## src/rtl/key_cmd_ctrl.sv

```systemverilog
// key_cmd_ctrl: turns PS/2 scan codes and gravity ticks into one-at-a-time game commands.
// Build with KEY_CMD_REPEAT_EN to include auto-repeat of held LEFT/RIGHT/SOFT keys.
module key_cmd_ctrl #(
    parameter int unsigned REPEAT_DELAY = 25_000_000,
    parameter int unsigned REPEAT_RATE  = 5_000_000,
    parameter int unsigned CNT_W        = 25
) (
    input  logic       clk,
    input  logic       rst,
    input  logic [7:0] kb_data,
    input  logic       kb_ready,
    output logic       kb_rdn,
    input  logic       tick,
    input  logic       cmd_ready,
    output logic       cmd_valid,
    output logic [2:0] cmd,
    output logic       paused,
    output logic [3:0] held
);

    typedef enum logic [1:0] {IDLE, POP, GAP} rx_state_e;

    localparam logic [2:0] C_LEFT  = 3'd0;
    localparam logic [2:0] C_RIGHT = 3'd1;
    localparam logic [2:0] C_ROT   = 3'd2;
    localparam logic [2:0] C_SOFT  = 3'd3;
    localparam logic [2:0] C_DROP  = 3'd4;
    localparam logic [2:0] C_GRAV  = 3'd5;
    localparam logic [2:0] C_PAUSE = 3'd6;

    rx_state_e  state_q, state_d;
    logic       ext_q, ext_d;
    logic       brk_q, brk_d;
    logic [3:0] held_q, held_d;
    logic [6:0] pend_q, pend_d;
    logic       cmd_valid_q, cmd_valid_d;
    logic [2:0] cmd_q, cmd_d;
    logic       paused_q, paused_d;

    logic       byte_take;
    logic       code_hit;
    logic [2:0] code_idx;
    logic       key_make;
    logic       key_brk;
    logic       accept;
    logic       block;
    logic       issue;
    logic [2:0] sel;
    logic [6:0] ev_set;
    logic [6:0] rpt_set;
    logic [6:0] issue_clr;

    assign byte_take = (state_q == IDLE) && kb_ready;

    always_comb begin
        state_d = state_q;
        unique case (state_q)
            IDLE:    if (kb_ready) state_d = POP;
            POP:     state_d = GAP;
            GAP:     state_d = IDLE;
            default: state_d = IDLE;
        endcase
    end

    // Prefix bytes only arm flags; any other byte completes a code.
    always_comb begin
        ext_d    = ext_q;
        brk_d    = brk_q;
        code_hit = 1'b0;
        code_idx = C_LEFT;
        if (byte_take) begin
            if (kb_data == 8'hE0) begin
                ext_d = 1'b1;
            end else if (kb_data == 8'hF0) begin
                brk_d = 1'b1;
            end else begin
                ext_d = 1'b0;
                brk_d = 1'b0;
                if (ext_q) begin
                    case (kb_data)
                        8'h6B:   begin code_hit = 1'b1; code_idx = C_LEFT;  end
                        8'h74:   begin code_hit = 1'b1; code_idx = C_RIGHT; end
                        8'h75:   begin code_hit = 1'b1; code_idx = C_ROT;   end
                        8'h72:   begin code_hit = 1'b1; code_idx = C_SOFT;  end
                        default: code_hit = 1'b0;
                    endcase
                end else begin
                    case (kb_data)
                        8'h29:   begin code_hit = 1'b1; code_idx = C_DROP;  end
                        8'h4D:   begin code_hit = 1'b1; code_idx = C_PAUSE; end
                        default: code_hit = 1'b0;
                    endcase
                end
            end
        end
    end

    assign key_make = code_hit && !brk_q;
    assign key_brk  = code_hit && brk_q;

    // Codes 0..3 own a held bit; a make of an already held key is typematic.
    always_comb begin
        held_d = held_q;
        ev_set = '0;
        if (key_make) begin
            if (code_idx[2]) begin
                ev_set[code_idx] = 1'b1;
            end else if (!held_q[code_idx[1:0]]) begin
                held_d[code_idx[1:0]] = 1'b1;
                ev_set[code_idx]      = 1'b1;
            end
        end
        if (key_brk && !code_idx[2]) held_d[code_idx[1:0]] = 1'b0;
        if (tick) ev_set[C_GRAV] = 1'b1;
    end

    always_comb begin
        sel = C_GRAV;
        if (pend_q[C_PAUSE])      sel = C_PAUSE;
        else if (pend_q[C_DROP])  sel = C_DROP;
        else if (pend_q[C_ROT])   sel = C_ROT;
        else if (pend_q[C_LEFT])  sel = C_LEFT;
        else if (pend_q[C_RIGHT]) sel = C_RIGHT;
        else if (pend_q[C_SOFT])  sel = C_SOFT;
    end

    assign accept = cmd_valid_q && cmd_ready;
    assign issue  = !cmd_valid_q && (pend_q != '0);

    always_comb begin
        cmd_valid_d = cmd_valid_q;
        cmd_d       = cmd_q;
        issue_clr   = '0;
        if (accept) begin
            cmd_valid_d = 1'b0;
        end else if (issue) begin
            cmd_valid_d    = 1'b1;
            cmd_d          = sel;
            issue_clr[sel] = 1'b1;
        end
    end

    assign paused_d = paused_q ^ (accept && (cmd_q == C_PAUSE));
    // Gate on both edges of a pause toggle so nothing slips in while paused shows 1.
    assign block    = paused_q || paused_d;

    always_comb begin
        pend_d = (pend_q & ~issue_clr) | ev_set | rpt_set;
        if (block) pend_d = pend_d & 7'b100_0000;
    end

`ifdef KEY_CMD_REPEAT_EN
    localparam logic [CNT_W-1:0] DLY  = CNT_W'(REPEAT_DELAY);
    localparam logic [CNT_W-1:0] RATE = CNT_W'(REPEAT_RATE);
    localparam logic [CNT_W-1:0] ONE  = CNT_W'(1);

    logic [CNT_W-1:0] cnt_q, cnt_d;
    logic [1:0]       tgt_q, tgt_d;
    logic             new_mov;

    assign new_mov = key_make && !code_idx[2] && (code_idx != C_ROT)
                     && !held_q[code_idx[1:0]];

    // Counter value 0 means no repeat target is armed.
    always_comb begin
        cnt_d   = cnt_q;
        tgt_d   = tgt_q;
        rpt_set = '0;
        if (cnt_q == ONE) begin
            rpt_set[{1'b0, tgt_q}] = 1'b1;
            cnt_d                  = RATE;
        end else if (cnt_q != '0) begin
            cnt_d = cnt_q - ONE;
        end
        if (new_mov) begin
            tgt_d = code_idx[1:0];
            cnt_d = DLY;
        end else if (key_brk && !code_idx[2] && (code_idx[1:0] == tgt_q)) begin
            cnt_d = '0;
        end
        if (block) cnt_d = '0;
    end

    always_ff @(posedge clk) begin
        if (rst) begin
            cnt_q <= '0;
            tgt_q <= 2'd0;
        end else begin
            cnt_q <= cnt_d;
            tgt_q <= tgt_d;
        end
    end
`else
    logic unused_cfg;
    assign unused_cfg = ^{REPEAT_DELAY, REPEAT_RATE, CNT_W};
    assign rpt_set    = '0;
`endif

    always_ff @(posedge clk) begin
        if (rst) begin
            state_q     <= IDLE;
            ext_q       <= 1'b0;
            brk_q       <= 1'b0;
            held_q      <= '0;
            pend_q      <= '0;
            cmd_valid_q <= 1'b0;
            cmd_q       <= 3'd0;
            paused_q    <= 1'b0;
        end else begin
            state_q     <= state_d;
            ext_q       <= ext_d;
            brk_q       <= brk_d;
            held_q      <= held_d;
            pend_q      <= pend_d;
            cmd_valid_q <= cmd_valid_d;
            cmd_q       <= cmd_d;
            paused_q    <= paused_d;
        end
    end

    assign kb_rdn    = (state_q != POP);
    assign cmd_valid = cmd_valid_q;
    assign cmd       = cmd_q;
    assign paused    = paused_q;
    assign held      = held_q;

endmodule
```

## config.mk

```make
export PLATFORM = ihp-sg13g2
export DESIGN_NAME = key_cmd_ctrl
export DESIGN_NICKNAME = d
export VERILOG_FILES = /design/src/rtl/key_cmd_ctrl.sv
export SDC_FILE = /design/constraint.sdc
export NUM_CORES = 1
export LEC_CHECK = 0
export ABC_CLOCK_PERIOD_IN_PS = 1300
export BUFFER_PORTS_ARGS = -buffer_cell sg13g2_buf_2
export CORE_MARGIN = 22
export CORE_UTILIZATION = 45
export CTS_BUF_LIST = sg13g2_buf_8
export DETAILED_ROUTE_END_ITERATION = 6
export GPL_ROUTABILITY_DRIVEN = 0
export HOLD_SLACK_MARGIN = 0.15
export PLACE_DENSITY_LB_ADDON = 0.3
export SLEW_MARGIN = 40
export SYNTH_ARGS = -nofsm -noshare
export SYNTH_HDL_FRONTEND = slang
export SYNTH_SLANG_ARGS = --single-unit
```

## constraint.sdc

```tcl
create_clock -name clk -period 1.3 [get_ports clk]
set_input_delay 0.13 -clock clk [delete_from_list [all_inputs] [get_ports clk]]
set_output_delay 0.13 -clock clk [all_outputs]
set_load 0.03 [all_outputs]
```

Yosys cells after proc, flatten, opt, wreduce, memory -nomap -nowiden
Cells that the tools add are included.

word-level totals
  flip-flop bits (word level) = 20
  input bits = 13
  output and inout port bits = 10

cells by class
  bitwise gates (word level) = 9
  reduce and logical (&&, ||, !) cells = 23
  muxes and demuxes = 41
  order comparisons = 6
  equality and inequality tests = 13

operator list
  kind                                                               count
  equality test 8 x 7 -> 1 bit, second input constant                5
  two-way mux 7 bit                                                  5
  two-way mux 3 bit                                                  10
  equality test 8 bit, second input constant                         2
  two-way mux 4 bit                                                  4
  two-way mux 1 bit                                                  14
  logical AND 1 bit                                                  10
  equality test 8 x 6 -> 1 bit, second input constant                1
  less-than comparator 3 x 4 -> 1 bit, second input constant         2
  AND 7 bit                                                          1
  inverter 7 bit                                                     1
  bitwise OR 7 bit                                                   1
  nonzero test 7 bit                                                 1
  demux 1 bit (select 3 bit)                                         2
  greater-or-equal comparator 3 x 1 -> 1 bit, second input constant  2
  case mux 2 bit (3 select lines)                                    1
  case mux 3 bit (2 select lines)                                    1
  AND reduction 2 bit                                                3
  OR reduction 2 bit                                                 3
  AND 4 bit                                                          1
  != test 2 bit, second input constant                               2
  inverter 4 bit                                                     1
  bitwise OR 4 bit                                                   1
  case mux 2 bit (2 select lines)                                    1
  14 further kinds                                                   17

Longest topological paths before layout
Gate-level depths: netlist of the first run.

  depth after elaboration = 16
  depth in mapped cells = 6
  mapped depth without buffers = 6

Worst setup path after synthesis of the first run
OpenSTA, ideal clock, no wires.

  path type = register -> register
  from = register ext_q
  to = register pend_q[3]
  clock period less this slack = 1.076 ns
  data arrival time = 0.947 ns
  slack = 0.224 ns
  stages on the path, launching flop included = 6
  cell sequence = dfrbpq_1 > nand4_1 > nor4_1 > and2_2 > mux4_1 > o21ai_1

between the ends
  word-level cells in the longest chain between the ends = 12
  elaborated cells between the ends (all ways) = 20
  classes of those cells = order compare (2); mux (15); bitwise (1); reduce/logical (2)

RTL lines
  what                                                                                                                     RTL line  RTL
  start: declaration                                                                                                       32        logic ext_q, ext_d;
  start signal: assignment                                                                                                 211       ext_q <= ext_d;
  two-way mux 3 bit                                                                                                        79        if (ext_q) begin
  two-way mux 3 bit                                                                                                        74        end else if (kb_data == 8'hF0) begin
  two-way mux 3 bit                                                                                                        72        if (kb_data == 8'hE0) begin
  two-way mux 3 bit                                                                                                        71        if (byte_take) begin
  less-than comparator 3 x 4 -> 1 bit (implied by the code) or greater-or-equal comparator 3 x 1 -> 1 bit (tied branches)  107, 110
  logical AND 1 bit (implied by the code)                                                                                  107, 110
  two-way mux 1 bit (implied by the code)                                                                                  107, 110
  demux 1 bit (select 3 bit)                                                                                               107, 110
  two-way mux 7 bit                                                                                                        108       end else if (!held_q[code_idx[1:0]]) begin
  two-way mux 7 bit                                                                                                        106       if (code_idx[2]) begin
  two-way mux 7 bit (*)                                                                                                    105       if (key_make) begin
  bitwise OR 7 bit (*)                                                                                                     148       pend_d = (pend_q & ~issue_clr) | ev_set | rpt_set;
  end signal: assignment                                                                                                   214       pend_q <= pend_d;
  end: declaration                                                                                                         35        logic [6:0] pend_q, pend_d;

Every way passes the cells marked *; elsewhere a longest branch is shown, timed or not. The select of a mux whose other input is x is not followed.
A chain may end at the register's enable or synchronous reset.

Worst setup path after layout of the first run
  from = register ext_q
  to = register pend_q[2]

The elaborated chain is that of the path after synthesis.

==> results.cfg, run 1 <==
[cts]
cts_tree = done
clockBufferDepth = 2
cts_sinks = 20
cts_buffers = 5
path_clk_slew_ns = 0.03
clk_latency_ns = 0.14
cts-root-buf = buf_8
cts-htree-levels = 2

[min_path]
hp-class = in -> reg
min_path_cells = 3
min_from = kb_ready
worstHoldEndpoint = state_q[0]$_SDFFE_PP0P_

[sta]
finalSetupViolations = 0
slew_viol_final = 0
tns_ns = 0
max_clock_freq_mhz = 812.9
finalCritPeriodShare = 0.9463
hold_slack_ns = 0.1905
relSlewSlack = 0.9055
tightestPinTransition_ns = 0.2370
fin_crit_ns = 1.230
skew_ns = 0.002418
hold_viol = 0
drv_fanout = 0
grt_setup_unrepaired = no

[setup_path]
worstSetupEndpointType = flop
r2r-start = ext_q$_SDFFE_PP0P_
ff2ff_path_depth = 8
r2r-end = pend_q[2]$_SDFF_PP0_
critPathLaunchType = flop
crit_type = reg -> reg
cp_max_fo = 4
critical_path_required_ns = 1.31
critPathArrivalTime_ns = 1.24
rrSetupSlack_ns = 0.07

[synth]
syn_inst = 131
yosysWarnings = 1
netlist_area_um2 = 2048
ys_seq_elements = 20
synth.distinct_cells = 27
yosysSeqAreaShare = 0.4783
syn_avg_cell_area_um2 = 15.64
synthFlopType = dfrbpq_1

[routing]
drt_iter0_markers = 79
vias = 1059
wl_metal2_mm = 2.330
metal3_length_mm = 1.613
drt-total-wl_mm = 4.026
maxUsedRoutingLayer = Metal4
via_per_inst = 5.724
routedWlPerCell_um = 21.76
drc = 0
dr.pass1.iters = 4
dr_wl_metal4_um = 82
ant_nets = 0

[die]
initial_core_util = 0.4744
fp.dieH_um = 111.5
tap_cells = 0
rows = 17
dieArea_um2 = 12430
core_area_um2 = 4318
pin_count = 23
die_width_um = 111.5

[global_routing]
antenna_found_initial = 0
first_global_vias = 1052
overflow = 0
grt_max_degree = 9
grtUsageTotal = 0.04840
grt_pass1_wl_mm = 6.444

[pwr]
ir_worst_vdd_mv = 8.133
power.density_nw_per_um2 = 551.3
p_leak_uw = 0.1164

[finish]
areaGrowthSynthToFinish_pct = 26.66
drive_gt1_frac = 0.1838
fin_nets = 200
num_antenna_cells = 0

[place]
dp_hpwl_mm = 3.226
io_buffer_count = 22

[outcome]
status = complete, no violations

[flow_run]
maxCapViolations = 0
[state kept, by name, indices dropped and copies added (netlist names)]
name	count
pend_q	7
held	4
cmd	3
state_q	2
brk_q	1
cmd_valid	1
ext_q	1
paused	1
[cell usage in the layout (no fill, tap or decap), drive strengths merged, types with 2 or more instances in the layout]
cell / instances
buf: 34
tiehi: 20
dfrbpq: 20
nor2: 19
nand2b: 10
a21oi: 9
nand2: 8
nor4: 8
o21ai: 7
nor2b: 7
nor3: 7
nand3: 5
inv: 5
nand3b: 4
nand4: 4
or2: 4
and2: 3
a21o: 2
xnor2: 2
mux2: 2
dlygate4sd3: 2
[metal layers]
layer / GRT usage / vias up
Metal5: 0 / -
Metal4: 0 / 0
Metal3: 0.07236 / 12
Metal2: 0.1286 / 481
Metal1: - / 566
[report_power, final]
| part | switching (µW) | internal [µW] | total [µW] |
|---|---|---|---|
| logic | 72.7 | 50.9 | 124 |
| registers | 10.1 | 857 | 867 |
| clock network | 156 | 283 | 439 |
[worst max-delay path, cell delays in order, from the launching register on]
cell	delay, ns
dfrbpq_2	0.20
nand4_1	0.10
buf_2	0.12
buf_1	0.07
nor2_1	0.09
a21oi_1	0.08
nor2b_1	0.12
mux4_1	0.22
o21ai_1	0.11
[what timing repair did]
action                                  in CTS  in global routing
hold buffers                                 2                  0
endpoints found under the hold margin        2                  0
setup buffers                                0                  2
endpoints found under the setup margin       0                  5
gates resized for setup                      0                  2
[stage by stage]
step / area (µm²) / utilization / power [µW] / worst slack (ns) / cells
finish: 2595 / 0.6008 / 1430 / 0.06987 / 185
global route: 2595 / 0.6008 / 1480 / 0.003443 / 185
CTS: 2566 / 0.5941 / 1436 / 0.01601 / 183
detailed placement: 2415 / 0.5592 / 991.0 / -0.003621 / 176
global placement: 2415 / 0.5592 / 988.3 / 0.1260 / 176
floorplan: 2186 / - / 942.9 / 0.2235 / 150
[worst max-delay path by stage]
stage | start | to | slack [ns]
global placement | kb_data[6] | pend_q[3]$_SDFF_PP0_ | 0.13
CTS | ext_q$_SDFFE_PP0P_ | pend_q[2]$_SDFF_PP0_ | 0.02
detailed placement | kb_data[6] | pend_q[2]$_SDFF_PP0_ | -0.004
floorplan | ext_q$_SDFFE_PP0P_ | pend_q[3]$_SDFF_PP0_ | 0.22
finish | ext_q$_SDFFE_PP0P_ | pend_q[2]$_SDFF_PP0_ | 0.07
global route | ext_q$_SDFFE_PP0P_ | pend_q[2]$_SDFF_PP0_ | 0.003
[synthesized netlist by cell type (4+ instances only)]
master	number	area share
dfrbpq_1	20	0.48
nor2_1	18	0.064
nand2b_1	10	0.044
a21oi_1	9	0.040
nand2_1	8	0.028
nor2b_1	7	0.031
nor4_1	7	0.037
o21ai_1	7	0.031
nor3_1	6	0.027
inv_1	5	0.013
nand3_1	5	0.022
nand3b_1	4	0.025
nand4_1	4	0.021
or2_1	4	0.018
[cells by family after synthesis]
logic type      Yosys count  share of synthesized area
compound gates           20                    0.09564
xor+xnor                  2                    0.01417
buf+inv                   6                    0.01683
flops                    20                     0.4783
mux                       3                    0.03632
other cells               1                   0.003543
simple gates             79                     0.3552
[layout make-up]
type	count	area, µm²
flip-flops and latches	20	981.6
tie cells	20	145.2
multi-input cells	104	1038
repair buffers	31	284.9
inverters	5	27.22
clock buffers	5	117.9
fillers	255	1724
Note: power is estimated with default switching activity, not from simulation.
==> inputs of run 2 (changes only) <==
Settings changed: BUFFER_PORTS_ARGS -buffer_cell sg13g2_buf_2 to -buffer_cell sg13g2_buf_4.
==> results.cfg, run 2 (synthesized netlist as in run 1, its figures left out) <==
[min_path]
hp-class = in -> reg

[sta]
relSlewSlack = 0.9124
tns_ns = 0
fin_crit_ns = 1.278
finalCritPeriodShare = 0.9829
finalSetupViolations = 0
timing.final.ws_setup_ns = 0.02228
hold_viol = 0
drv_fanout = 0
max_clock_freq_mhz = 782.6
hold_slack_ns = 0.1685
slew_viol_final = 0
skew_ns = 0.001004
tightestPinTransition_ns = 0.2198

[cts]
cts_tree = done
path_clk_slew_ns = 0.02
clockBufferDepth = 2
cts_sinks = 20
cts-htree-levels = 2
cts_buffers = 5
clk_latency_ns = 0.14
cts-root-buf = buf_8

[setup_path]
critical_path_required_ns = 1.31
rrSetupSlack_ns = 0.02
cp_max_fo = 4
crit_type = reg -> reg
critPathLaunchType = flop
worstSetupEndpointType = flop
critPathArrivalTime_ns = 1.29

[pwr]
finalPower_uw = 1442
power.density_nw_per_um2 = 532.2
p_leak_uw = 0.1172
ir_worst_vdd_mv = 10.41

[finish]
num_antenna_cells = 0
final_util = 0.6273
drive_gt1_frac = 0.1848
final_cell_mix = buf_4, tiehi, dfrbpq_1
fin_nets = 199
areaGrowthSynthToFinish_pct = 32.24
largest_register_ffs = 7
final_common_cell = buf_4
regMostFlops = pend_q

[die]
pin_count = 23
tap_cells = 0
dieArea_um2 = 12430
die_width_um = 111.5
core_area_um2 = 4318
fp.dieH_um = 111.5
initial_core_util = 0.4744
rows = 17

[global_routing]
first_global_vias = 1137
antenna_found_initial = 0
grt_pass1_wl_mm = 6.782
grt_max_degree = 9
grtUsageTotal = 0.05024
overflow = 0

[routing]
drt-total-wl_mm = 4.147
dr_wl_metal4_um = 174
metal3_length_mm = 1.591
drc = 0
ant_nets = 0
maxUsedRoutingLayer = Metal4
dr.pass1.iters = 4
drt_iter0_markers = 91
via_per_inst = 5.793
routedWlPerCell_um = 22.54
wl_metal2_mm = 2.381
vias = 1066

[flow_run]
maxCapViolations = 0

[outcome]
status = complete, no violations

[place]
dp_slack_ns = 0.06025
io_buffer_count = 22
dp_hpwl_mm = 3.342
==> run 2: cell types whose count changed in the layout (fill, tap and decap cells not counted), sizes merged <==
| cell | previous run | this run |
|---|---|---|
| buf | 34 | 33 |
==> run 2: path summary, 6_finish.rpt <==
kind,start,to,cells after the start
setup / recovery,ext_q$_SDFFE_PP0P_,pend_q[1]$_SDFF_PP0_,5
hold / removal,kb_ready,state_q[0]$_SDFFE_PP0P_,3
setup reg to reg,ext_q$_SDFFE_PP0P_,pend_q[1]$_SDFF_PP0_,5
hold reg to reg,state_q[0]$_SDFFE_PP0P_,state_q[1]$_SDFFE_PP0P_,2
==> run 2: through the flow <==
stage	std cells	area, µm²
final	184	2709
after global routing	184	2709
after CTS	182	2678
after detailed placement	175	2527
after global placement	175	2527
after floorplan	150	2186
==> run 2: layout make-up <==
class                           count  area [µm²]
Clock buffer                        5       117.9
Inverter                            5       27.22
Tie cell                           20       145.2
Sequential cell                    20       981.6
Multi-Input combinational cell    104        1041
Timing Repair Buffer               30       395.5
Fill cell                         223        1609
==> run 2: power breakdown <==
group	switching, µW	internal, µW
sequential	11.1	857
combinational	72.3	63.9
clock	154	283
total	238	1200
==> run 2: critical path, stage by stage, from the launching register on <==
cell	delay [ns]
dfrbpq_2	0.20
nand4_1	0.19
nor4_1	0.19
and2_2	0.16
mux4_1	0.28
o21ai_1	0.12
==> run 2: metal layers <==
metal   global-route usage  vias to the layer above
Metal3             0.06975                       30
Metal1                   -                      565
Metal2              0.1375                      471
Metal4            0.003108                        0
Metal5                   0                        -
==> run 2: timing repair <==
action                                  in CTS  in global routing
resized for setup                            0                  3
setup buffers                                0                  2
hold buffers                                 2                  0
endpoints found under the setup margin       0                  5
hold endpoints to repair                     3                  0
==> inputs of run 3 (changes only) <==
Settings changed: CELL_PAD_IN_SITES_DETAIL_PLACEMENT from default to 0, CELL_PAD_IN_SITES_GLOBAL_PLACEMENT from default to 2, CORE_UTILIZATION 45 to 37.
==> results.cfg, run 3 (synthesized netlist as in run 1, its figures left out) <==
[finish]
seq_area_um2 = 979.8
fillers = 304
num_antenna_cells = 0
largest_register_ffs = 7
drive_gt1_frac = 0.1685
areaGrowthSynthToFinish_pct = 31.89
regMostFlops = pend_q
final_cell_mix = buf_4, dfrbpq_1, tiehi
multiInputGateArea_um2 = 1027
design_area_um2 = 2702
fin_nets = 199
final_common_cell = buf_4

[routing]
routedWlPerCell_um = 22.19
vias = 1050
ant_nets = 0
dr.pass1.iters = 4
metal3_length_mm = 1.701
dr_wl_metal4_um = 122
wl_metal2_mm = 2.260
drc = 0
drt-total-wl_mm = 4.083
drt_iter0_markers = 66
via_per_inst = 5.707

[die]
pin_count = 23
core_area_um2 = 5309
rows = 19
dieArea_um2 = 14020
tap_cells = 0
initial_core_util = 0.3859
die_width_um = 118.4
fp.dieH_um = 118.4

[setup_path]
crit_chain = nand4_1 -> nor4_1 -> and2_2 -> mux4_1 -> o21ai_1
critPathArrivalTime_ns = 1.21
crit_type = reg -> reg
cpMaxStageDelayCell = mux4_1
critPathMaxStageDelay_ns = 0.26
cp_max_fo = 4
critical_path_required_ns = 1.31
critPathLaunchType = flop
worstSetupEndpointType = flop

[flow_run]
maxCapViolations = 0

[outcome]
status = complete, no violations

[cts]
cts_resized = 0
cts_sinks = 20
cts_hold_buf = 2
post-cts-setup-buffers = 0
cts-root-buf = buf_8
clockBufferDepth = 2
clk_latency_ns = 0.14
path_clk_slew_ns = 0.03
cts_tree = done
cts_buffers = 5
cts-htree-levels = 2

[sta]
finalSetupViolations = 0
tns_ns = 0
drv_fanout = 0
skew_ns = 0.002133
relSlewSlack = 0.8681
finalCritPeriodShare = 0.9234
slew_viol_final = 0
hold_viol = 0
tightestPinTransition_ns = 0.3307
max_clock_freq_mhz = 833.0
fin_crit_ns = 1.200
grt_setup_unrepaired = no

[pwr]
ir_worst_vdd_mv = 11.82
p_leak_uw = 0.1782
power.density_nw_per_um2 = 538.8

[global_routing]
grt_max_degree = 9
overflow = 0
first_global_vias = 1070
grtUsageTotal = 0.04374
grt_pass1_wl_mm = 6.559
antenna_found_initial = 0

[place]
io_buffer_count = 22
dp_hpwl_mm = 3.281
placed_cell_area_um2 = 2535

[min_path]
hp-class = in -> reg
## run 3: layout make-up
class,instances,share of cell area
Multi-Input combinational cell,104,0.3801
Sequential cell,20,0.3627
Timing Repair Buffer,30,0.1498
Tie cell,20,0.05373
Clock buffer,5,0.04365
Inverter,5,0.01007
## run 3: per-stage QoR
stage | utilization | worst slack (ns) | instances | power [µW] | hold slack (ns)
3_3_place_gp | 0.4774 | 0.1243 | 176 | 1005 | 0.2775
2_1_floorplan | - | 0.2235 | 150 | 942.9 | 0.1887
3_5_place_dp | 0.4774 | 0.1014 | 176 | 1007 | 0.2902
4_1_cts | 0.5058 | 0.1128 | 183 | 1464 | 0.1516
6_report | 0.5089 | 0.09955 | 184 | 1456 | 0.1645
5_1_grt | 0.5089 | 0.02126 | 184 | 1514 | 0.1688
## run 3: where the power goes
group	switching (µW)	total, µW	internal, µW
registers	8.81	865	856
clock network	167	450	283
logic	73.6	140	66.4
total	249	1460	1210
## run 3: path summary, 6_finish.rpt
path | from | endpoint | cells after the start | slack (ns)
max | ext_q$_SDFFE_PP0P_ | pend_q[3]$_SDFF_PP0_ | 5 | 0.1
min | kb_ready | state_q[0]$_SDFFE_PP0P_ | 3 | 0.16
max reg2reg | ext_q$_SDFFE_PP0P_ | pend_q[3]$_SDFF_PP0_ | 5 | 0.1
min reg2reg | state_q[0]$_SDFFE_PP0P_ | state_q[1]$_SDFFE_PP0P_ | 2 | 0.30
## run 3: routing by layer
metal | vias to the layer above | GRT usage | part of all wire
Metal5 | - | 0 | 0
Metal4 | 0 | 0.001372 | 0.030
Metal3 | 25 | 0.06590 | 0.42
Metal2 | 458 | 0.1139 | 0.55
Metal1 | 567 | - | -
## run 3: worst max-delay path: cells and delay by family (launching register included)
family / cells / cell delay [ns]
AND/OR/NAND/NOR: 3 / 0.49
multiplexers: 1 / 0.26
flip-flops: 1 / 0.20
AO/OA/AOI/OAI: 1 / 0.10
